--- src/rtl/mips_pkg.sv ---
// Shared types and constants for the MIPS memory-side blocks.
// Holds the data-memory arbiter FSM state/id encodings and widths.
package mips_pkg;

   localparam int unsigned DATA_MEM_WIDTH = 32;
   localparam int unsigned ARB_LAT_WIDTH  = 3;

   typedef enum logic [1:0] {
      ARB_IDLE,
      ARB_ISSUE,
      ARB_WAIT,
      ARB_RESP
   } arb_state_e;

   typedef enum logic {
      ARB_CORE,
      ARB_DMA
   } arb_id_e;

endpackage

--- src/rtl/mips_dmem_arbiter_if.sv ---
// One requester's request/response channel into the data-memory arbiter.
// master : requester side (drives req_valid/we/addr/wdata)
// slave  : arbiter side (drives req_ready and the resp_* pulse)
interface mips_dmem_arbiter_if
   import mips_pkg::*;
#(
   parameter int unsigned DW = DATA_MEM_WIDTH
) ();

   logic          req_valid;
   logic          req_ready;
   logic          req_we;
   logic [DW-1:0] req_addr;
   logic [DW-1:0] req_wdata;
   logic          resp_valid;
   logic [DW-1:0] resp_rdata;
   logic          resp_err;

   modport master (
      output req_valid, req_we, req_addr, req_wdata,
      input  req_ready, resp_valid, resp_rdata, resp_err
   );

   modport slave (
      input  req_valid, req_we, req_addr, req_wdata,
      output req_ready, resp_valid, resp_rdata, resp_err
   );

endinterface

--- src/rtl/mips_rr_arbiter2.sv ---
// Combinational two-way round-robin grant.
// req[1:0]   : request vector (bit 0 = core, bit 1 = dma)
// last_grant : requester granted most recently; loses a tie
// gnt_c[1:0] : one-hot grant, zero when nobody requests
module mips_rr_arbiter2
   import mips_pkg::*;
(
   input  logic [1:0] req,
   input  arb_id_e    last_grant,
   output logic [1:0] gnt_c
);

   always_comb begin : grant
      gnt_c = 2'b00;
      case (req)
         2'b01:   gnt_c = 2'b01;
         2'b10:   gnt_c = 2'b10;
         2'b11:   gnt_c = (last_grant == ARB_DMA) ? 2'b01 : 2'b10;
         default: gnt_c = 2'b00;
      endcase
   end

endmodule

--- src/rtl/mips_dmem_arbiter.sv ---
// Shares the single-port data memory between the core data port and a
// DMA/debug port. One transaction at a time, fixed-latency memory, one
// response per accepted request; out-of-range addresses answer with err.
// clk, rst          : clock, synchronous active-high reset
// core, dma         : requester channels (slave side)
// mem_en/we/addr/wdata, mem_rdata : data memory macro
// busy              : transaction in flight
module mips_dmem_arbiter
   import mips_pkg::*;
#(
   parameter int unsigned   DW          = DATA_MEM_WIDTH,
   parameter int unsigned   MEM_LATENCY = 1,
   parameter logic [DW-1:0] ADDR_LIMIT  = DW'(32'h0000_0400)
) (
   input  logic                 clk,
   input  logic                 rst,
   mips_dmem_arbiter_if.slave   core,
   mips_dmem_arbiter_if.slave   dma,
   output logic                 mem_en,
   output logic                 mem_we,
   output logic [DW-1:0]        mem_addr,
   output logic [DW-1:0]        mem_wdata,
   input  logic [DW-1:0]        mem_rdata,
   output logic                 busy
);

   arb_state_e               state_q, state_d;
   arb_id_e                  id_q, id_d;
   arb_id_e                  last_q, last_d;
   logic                     we_q, we_d;
   logic [DW-1:0]            addr_q, addr_d;
   logic [DW-1:0]            wdata_q, wdata_d;
   logic [ARB_LAT_WIDTH-1:0] cnt_q, cnt_d;

   logic          mem_en_d, busy_d;
   logic          core_rv_d, core_err_d, dma_rv_d, dma_err_d;
   logic [DW-1:0] core_rd_d, dma_rd_d;

   logic [1:0]    req_c, gnt_c;
   logic          core_ready_c, dma_ready_c;
   arb_id_e       sel_id_c;
   logic          sel_we_c;
   logic [DW-1:0] sel_addr_c, sel_wdata_c;

   assign req_c = {dma.req_valid, core.req_valid};

   mips_rr_arbiter2 u_rr (
      .req        (req_c),
      .last_grant (last_q),
      .gnt_c      (gnt_c)
   );

   // Payload of whichever requester currently holds the grant
   assign sel_id_c    = gnt_c[1] ? ARB_DMA       : ARB_CORE;
   assign sel_we_c    = gnt_c[1] ? dma.req_we    : core.req_we;
   assign sel_addr_c  = gnt_c[1] ? dma.req_addr  : core.req_addr;
   assign sel_wdata_c = gnt_c[1] ? dma.req_wdata : core.req_wdata;

   assign core.req_ready = core_ready_c;
   assign dma.req_ready  = dma_ready_c;

   // Memory command fields come straight from the captured request
   assign mem_we    = we_q;
   assign mem_addr  = addr_q;
   assign mem_wdata = wdata_q;

   // Next-state and registered-output decode
   always_comb begin : next_state
      state_d      = state_q;
      id_d         = id_q;
      last_d       = last_q;
      we_d         = we_q;
      addr_d       = addr_q;
      wdata_d      = wdata_q;
      cnt_d        = cnt_q;
      mem_en_d     = 1'b0;
      core_rv_d    = 1'b0;
      core_rd_d    = '0;
      core_err_d   = 1'b0;
      dma_rv_d     = 1'b0;
      dma_rd_d     = '0;
      dma_err_d    = 1'b0;
      core_ready_c = 1'b0;
      dma_ready_c  = 1'b0;

      case (state_q)
         ARB_IDLE: begin
            core_ready_c = gnt_c[0];
            dma_ready_c  = gnt_c[1];
            if (gnt_c != 2'b00) begin
               id_d    = sel_id_c;
               last_d  = sel_id_c;
               we_d    = sel_we_c;
               addr_d  = sel_addr_c;
               wdata_d = sel_wdata_c;
               if (sel_addr_c < ADDR_LIMIT) begin
                  state_d  = ARB_ISSUE;
                  mem_en_d = 1'b1;
               end else begin
                  // Out of range: answer next cycle, never touch memory
                  state_d    = ARB_RESP;
                  core_rv_d  = (sel_id_c == ARB_CORE);
                  core_err_d = (sel_id_c == ARB_CORE);
                  dma_rv_d   = (sel_id_c == ARB_DMA);
                  dma_err_d  = (sel_id_c == ARB_DMA);
               end
            end
         end

         ARB_ISSUE: begin
            cnt_d   = ARB_LAT_WIDTH'(MEM_LATENCY - 1);
            state_d = ARB_WAIT;
         end

         ARB_WAIT: begin
            if (cnt_q == '0) begin
               state_d = ARB_RESP;
               if (id_q == ARB_CORE) begin
                  core_rv_d = 1'b1;
                  core_rd_d = we_q ? '0 : mem_rdata;
               end else begin
                  dma_rv_d = 1'b1;
                  dma_rd_d = we_q ? '0 : mem_rdata;
               end
            end else begin
               cnt_d = cnt_q - ARB_LAT_WIDTH'(1);
            end
         end

         ARB_RESP: state_d = ARB_IDLE;

         default: state_d = ARB_IDLE;
      endcase

      busy_d = (state_d != ARB_IDLE);
   end

   // State, captured request and registered outputs
   always_ff @(posedge clk) begin : regs
      if (rst) begin
         state_q         <= ARB_IDLE;
         id_q            <= ARB_CORE;
         last_q          <= ARB_DMA;
         we_q            <= 1'b0;
         addr_q          <= '0;
         wdata_q         <= '0;
         cnt_q           <= '0;
         mem_en          <= 1'b0;
         busy            <= 1'b0;
         core.resp_valid <= 1'b0;
         core.resp_rdata <= '0;
         core.resp_err   <= 1'b0;
         dma.resp_valid  <= 1'b0;
         dma.resp_rdata  <= '0;
         dma.resp_err    <= 1'b0;
      end else begin
         state_q         <= state_d;
         id_q            <= id_d;
         last_q          <= last_d;
         we_q            <= we_d;
         addr_q          <= addr_d;
         wdata_q         <= wdata_d;
         cnt_q           <= cnt_d;
         mem_en          <= mem_en_d;
         busy            <= busy_d;
         core.resp_valid <= core_rv_d;
         core.resp_rdata <= core_rd_d;
         core.resp_err   <= core_err_d;
         dma.resp_valid  <= dma_rv_d;
         dma.resp_rdata  <= dma_rd_d;
         dma.resp_err    <= dma_err_d;
      end
   end

endmodule
--- src/flat_wrapper.sv ---
// flat-port wrapper written by rule: the top's interface ports become plain ports
module mips_dmem_arbiter_flat import mips_pkg::*;
#(
   parameter int unsigned   DW          = DATA_MEM_WIDTH,
   parameter int unsigned   MEM_LATENCY = 1,
   parameter logic [DW-1:0] ADDR_LIMIT  = DW'(32'h0000_0400)
)
  (clk, rst, mem_en, mem_we, mem_addr, mem_wdata, mem_rdata, busy, core_req_valid, core_req_we, core_req_addr, core_req_wdata, core_req_ready, core_resp_valid, core_resp_rdata, core_resp_err, dma_req_valid, dma_req_we, dma_req_addr, dma_req_wdata, dma_req_ready, dma_resp_valid, dma_resp_rdata, dma_resp_err);
  mips_dmem_arbiter_if #(.DW(DW)) core_i ();
  mips_dmem_arbiter_if #(.DW(DW)) dma_i ();
  input  logic clk;
  input  logic rst;
  output logic mem_en;
  output logic mem_we;
  output logic [DW-1:0] mem_addr;
  output logic [DW-1:0] mem_wdata;
  input  logic [DW-1:0] mem_rdata;
  output logic busy;
  input wire logic [$bits(core_i.req_valid)-1:0] core_req_valid;
  input wire logic [$bits(core_i.req_we)-1:0] core_req_we;
  input wire logic [$bits(core_i.req_addr)-1:0] core_req_addr;
  input wire logic [$bits(core_i.req_wdata)-1:0] core_req_wdata;
  output wire logic [$bits(core_i.req_ready)-1:0] core_req_ready;
  output wire logic [$bits(core_i.resp_valid)-1:0] core_resp_valid;
  output wire logic [$bits(core_i.resp_rdata)-1:0] core_resp_rdata;
  output wire logic [$bits(core_i.resp_err)-1:0] core_resp_err;
  input wire logic [$bits(dma_i.req_valid)-1:0] dma_req_valid;
  input wire logic [$bits(dma_i.req_we)-1:0] dma_req_we;
  input wire logic [$bits(dma_i.req_addr)-1:0] dma_req_addr;
  input wire logic [$bits(dma_i.req_wdata)-1:0] dma_req_wdata;
  output wire logic [$bits(dma_i.req_ready)-1:0] dma_req_ready;
  output wire logic [$bits(dma_i.resp_valid)-1:0] dma_resp_valid;
  output wire logic [$bits(dma_i.resp_rdata)-1:0] dma_resp_rdata;
  output wire logic [$bits(dma_i.resp_err)-1:0] dma_resp_err;
  assign core_i.req_valid = core_req_valid;
  assign core_i.req_we = core_req_we;
  assign core_i.req_addr = core_req_addr;
  assign core_i.req_wdata = core_req_wdata;
  assign core_req_ready = core_i.req_ready;
  assign core_resp_valid = core_i.resp_valid;
  assign core_resp_rdata = core_i.resp_rdata;
  assign core_resp_err = core_i.resp_err;
  assign dma_i.req_valid = dma_req_valid;
  assign dma_i.req_we = dma_req_we;
  assign dma_i.req_addr = dma_req_addr;
  assign dma_i.req_wdata = dma_req_wdata;
  assign dma_req_ready = dma_i.req_ready;
  assign dma_resp_valid = dma_i.resp_valid;
  assign dma_resp_rdata = dma_i.resp_rdata;
  assign dma_resp_err = dma_i.resp_err;
  mips_dmem_arbiter #(.DW(DW), .MEM_LATENCY(MEM_LATENCY), .ADDR_LIMIT(ADDR_LIMIT)) u_core (.clk(clk), .rst(rst), .core(core_i), .dma(dma_i), .mem_en(mem_en), .mem_we(mem_we), .mem_addr(mem_addr), .mem_wdata(mem_wdata), .mem_rdata(mem_rdata), .busy(busy));
endmodule
--- config.mk ---
export PLATFORM = ihp-sg13g2
export DESIGN_NAME = mips_dmem_arbiter_flat
export DESIGN_NICKNAME = d
export VERILOG_FILES = /design/src/rtl/mips_pkg.sv /design/src/rtl/mips_dmem_arbiter_if.sv /design/src/rtl/mips_rr_arbiter2.sv /design/src/rtl/mips_dmem_arbiter.sv /design/src/flat_wrapper.sv
export SDC_FILE = /design/constraint.sdc
export NUM_CORES = 1
export LEC_CHECK = 0
export ABC_AREA = 1
export BUFFER_PORTS_ARGS = -buffer_cell sg13g2_buf_4
export CORE_ASPECT_RATIO = 1.2
export CORE_MARGIN = 18
export CORE_UTILIZATION = 53
export DETAILED_ROUTE_END_ITERATION = 7
export PLACE_DENSITY = 0.88
export RECOVER_POWER = 25
export SLEW_MARGIN = 5
export SYNTH_ARGS = -nofsm -noshare
export SYNTH_HDL_FRONTEND = slang
export SYNTH_SLANG_ARGS = --single-unit
--- constraint.sdc ---
create_clock -name clk -period 2.7 [get_ports clk]
set_input_delay 0.135 -clock clk [delete_from_list [all_inputs] [get_ports clk]]
set_output_delay 0.135 -clock clk [all_outputs]
set_load 0.01 [all_outputs]
==> results by stage <==
Synth:
- The portion of synthesized area spent on multiplexers is 0%.
- The xor and xnor area share after synthesis is 0.125%.
- The synthesized flop and latch total is 142.
- The synthesis warning total is 1.
- After synthesis, the largest family of logic cells by area is simple AND/OR/NAND/NOR gates.
- Counting every instance in the synthesized netlist gives 669.
- The synthesized netlist contains 22 unique library cells.
- For this run, the register share of the synthesized area comes to 59.8%.
- The cell type contributing the most total cell area after synthesis is sg13g2_dfrbpq_1.
- In this run the biggest area consumer among cell types represents 59.8% of the synthesized area.
- The synthesized-area fraction occupied by and/or/nand/nor cells is 18.1%.
- Sorting the synthesized cells by how often they occur yields sg13g2_dfrbpq_1 (142), sg13g2_a21oi_1 (111), sg13g2_nand2_1 (85).
- By instance count, the leading cell after synthesis is sg13g2_dfrbpq_1.
- The predominant post-synthesis flop cell is sg13g2_dfrbpq_1.
- The post-synthesis instance area is 11600 µm².
- The synthesized area per cell is 17.4 µm².
- Summing the areas of all compound-gate instances in the mapped netlist gives 13.9% of the synthesized area.
- Ranked by total cell area, the synthesized netlist is headed by sg13g2_dfrbpq_1 (60%), sg13g2_a21oi_1 (8.7%), sg13g2_nand2_1 (5.3%), sg13g2_o21ai_1 (5.2%), sg13g2_nor3_2 (4.2%).

Drt:
- The detailed router finished its first iteration with 980 violations.
- In this run the remaining antenna-violating nets after routing total 0.
- The detailed-routing iteration count for the pre-antenna-repair pass is 5.
- The ratio of routed vias to standard cells is 6.30.
- Across all layers, the routed design uses 8240 vias.
- The average wire length per cell after detail routing is 36.7 µm.
- After detailed routing, the number of remaining DRC violations is 0.
- Summed over all layers, the routed wires come to 48.0 mm.

Run:
- Across the run, the number of max-cap violations was 0.

Pwr:
- The analysis attributes to cell leakage a power of 347 nW.
- The worst vdd rail ir drop is 5.17 mV.
- For this design the ratio of total power to cell area is 431 nW/µm².

Clocking:
- The count of clock tree sinks is 142.
- Buffers inserted during clock tree synthesis total 49.
- The H-tree was split into 5 levels.
- TritonCTS built the clock tree.
- The CTS root buffer is sg13g2_buf_8.
- After clock tree synthesis, the clock-pin slew on the worst setup and hold paths is 0.03 ns.
- Post-CTS timing repair inserted 0 buffers for setup.
- The number of gates resized after CTS was 0.
- The clock latency reported for the late side of the worst-skew pair is 0.37 ns.
- For this design, the CTS-stage hold fixing added 115 buffers.
- No sink is reached through more buffers than the 3 on the longest clock path.

Critical path:
- Data on the critical path arrives at its endpoint at 2.46 ns.
- The classification of the worst setup path is flip-flop to flip-flop.
- At the worst endpoint, the required time is 2.94 ns.
- STA classifies the critical path startpoint as a flip-flop.
- The worst setup path is captured at a flip-flop.
- Along the worst path, the maximum fanout reaches 8.

Die:
- Measured along the y axis, the die boundary spans 198 µm.
- The number of cell rows is 42.
- For this design the top-level I/O count stands at 303.
- The die outline width is 171 µm.
- The number of tapcells is 0.
- The effective utilization at floorplan is 54.3%.
- The placeable core region is 21400 µm².
- The full die area is 33900 µm².

Cells and area:
- The number of nets in the layout is 1461.
- Counting the fill cells in the layout gives 400.
- Compared with the post-synthesis result, the final layout area differs by 72.3%.
- The post-route non-filler standard cell count is 1307.
- The share of post-route cells with drive strength above 1 is 24.9%.
- The repair_antennas step left the layout with diodes totalling 0.

STA:
- The max-slew violation count was 0.
- The setup violation total in the final timing report is 0.
- Setup repair after global routing left no endpoint under its margin.
- In the final timing run, aggregate negative setup slack is 0 ns.
- The headroom to the max-slew limit is 85.1%.
- The clock arrives with 0.0112 ns of skew.
- The final worst-path cycle share is 82.3%.
- The clock period minus worst slack is 2.22 ns.
- The max-fanout violation count came to 1.
- At the pin with the least slew margin, the transition time is 0.373 ns.
- The maximum achievable frequency is 450 MHz.
- The hold violation count in the final report is 0.

Global route:
- Entering global routing, the biggest net connects 17 pins.
- The residual overflow from global routing is 0.
- The first global-routing pass estimated 69.1 mm of wire.
- For this run, the total global-route usage over all layers was measured as 18.9%.
- The initial antenna violation count is 0.
- The via count of the first global-routing pass came to 8089.

Placement:
- During placement, the flow inserted port buffers numbering 302.
- Including well taps, the total number of placed cells is 1129.
- The placer congestion estimate is 0.625.
- The sum of net half-perimeters after detailed placement is 25.1 mm.

Outcome:
- The final reports fail on max-fanout violations.
- The run finished, with violations left.

Hold path:
- The kind of path behind the tightest hold check is input pin to flip-flop.
metrics by stage:
step                      worst slack, ns  hold slack (ns)  util, %  power [mW]  cell area [µm²]
after detailed placement            0.979            0.289     79.3        5.48            17000
after global placement               1.10            0.284     79.3        5.44            17000
after global routing                0.367           0.0217     93.5        8.85            20000
final                               0.477           0.0415     93.5        8.62            20000
after floorplan                      1.65            0.235        -        4.54            12600
after CTS                           0.733         0.000352     95.5        8.37            20400
registers in the layout, indices dropped and copies added (netlist names), 2 cells and up:
signal and count:
u_core.cnt_q 3, u_core.core.resp_rdata 32, u_core.dma.resp_rdata 32, u_core.mem_addr 32
u_core.mem_wdata 32, u_core.state_q 2
power by group:
group | switching, mW | internal (mW)
Clock | 0.875 | 1.77
Sequential | 0.223 | 3.52
Combinational | 1.23 | 1.00
cells by family after synthesis:
kind of cell           after synthesis
AND/OR/NAND/NOR                    226
AO/OA/AOI/OAI                      178
flip-flops                         142
buffers and inverters              121
XOR/XNOR                             1
other                                1
final timing paths:
| path | from | endpoint | slack, ns | cells after the start |
|---|---|---|---|---|
| max | u_core.state_q[0] | u_core.mem_wdata[15] | 0.48 | 10 |
| min | core_req_wdata[17] | u_core.mem_wdata[17] | 0.04 | 3 |
| max reg2reg | u_core.state_q[0] | u_core.mem_wdata[15] | 0.48 | 10 |
| min reg2reg | u_core.id_q | u_core.id_q | 0.33 | 2 |
cell usage in the layout, fill, tap and decap left out, types with 2 or more instances in the layout:
| master | n |
|---|---|
| sg13g2_nand2_2 | 7 |
| sg13g2_buf_4 | 234 |
| sg13g2_nand2_1 | 85 |
| sg13g2_nor3_2 | 29 |
| sg13g2_buf_1 | 125 |
| sg13g2_dlygate4sd3_1 | 115 |
| sg13g2_nor2_1 | 23 |
| sg13g2_nor3_1 | 38 |
| sg13g2_buf_16 | 16 |
| sg13g2_nand2b_1 | 14 |
| sg13g2_a21oi_1 | 111 |
| sg13g2_dfrbpq_1 | 142 |
| sg13g2_nand3b_1 | 4 |
| sg13g2_tiehi | 142 |
| sg13g2_inv_2 | 4 |
| sg13g2_dlygate4sd2_1 | 11 |
| sg13g2_nor2_2 | 2 |
| sg13g2_buf_8 | 33 |
| sg13g2_nand3_1 | 16 |
| sg13g2_inv_1 | 79 |
| sg13g2_nor2b_1 | 7 |
| sg13g2_o21ai_1 | 67 |
worst max-delay path, stage by stage (launching register included):
cell and delay, ns:
sg13g2_dfrbpq_1 0.22, sg13g2_nor2_1 0.09, sg13g2_inv_1 0.07, sg13g2_a21oi_1 0.24
sg13g2_buf_1 0.19, sg13g2_buf_1 0.18, sg13g2_buf_1 0.22, sg13g2_buf_1 0.25
sg13g2_o21ai_1 0.12, sg13g2_a21oi_1 0.10, sg13g2_dlygate4sd3_1 0.41
per-layer routing:
metal,vias to the layer above,global-route usage [%],wire length (µm)
Metal5,-,0,86
Metal4,10,3.96,6440
Metal3,797,25.2,18500
Metal2,3995,49.6,22900
Metal1,3438,-,-
area by class of cell:
type	count	area, µm²	share of cell area, %
inverter	69	383	1.91
multi-input combinational	405	3720	18.6
clock inverter	14	76.2	0.381
sequential	142	6960	34.7
clock buffer	49	1500	7.51
timing repair buffer	486	6350	31.7
tie	142	1030	5.15
Note: power is estimated with default switching activity, not from simulation.
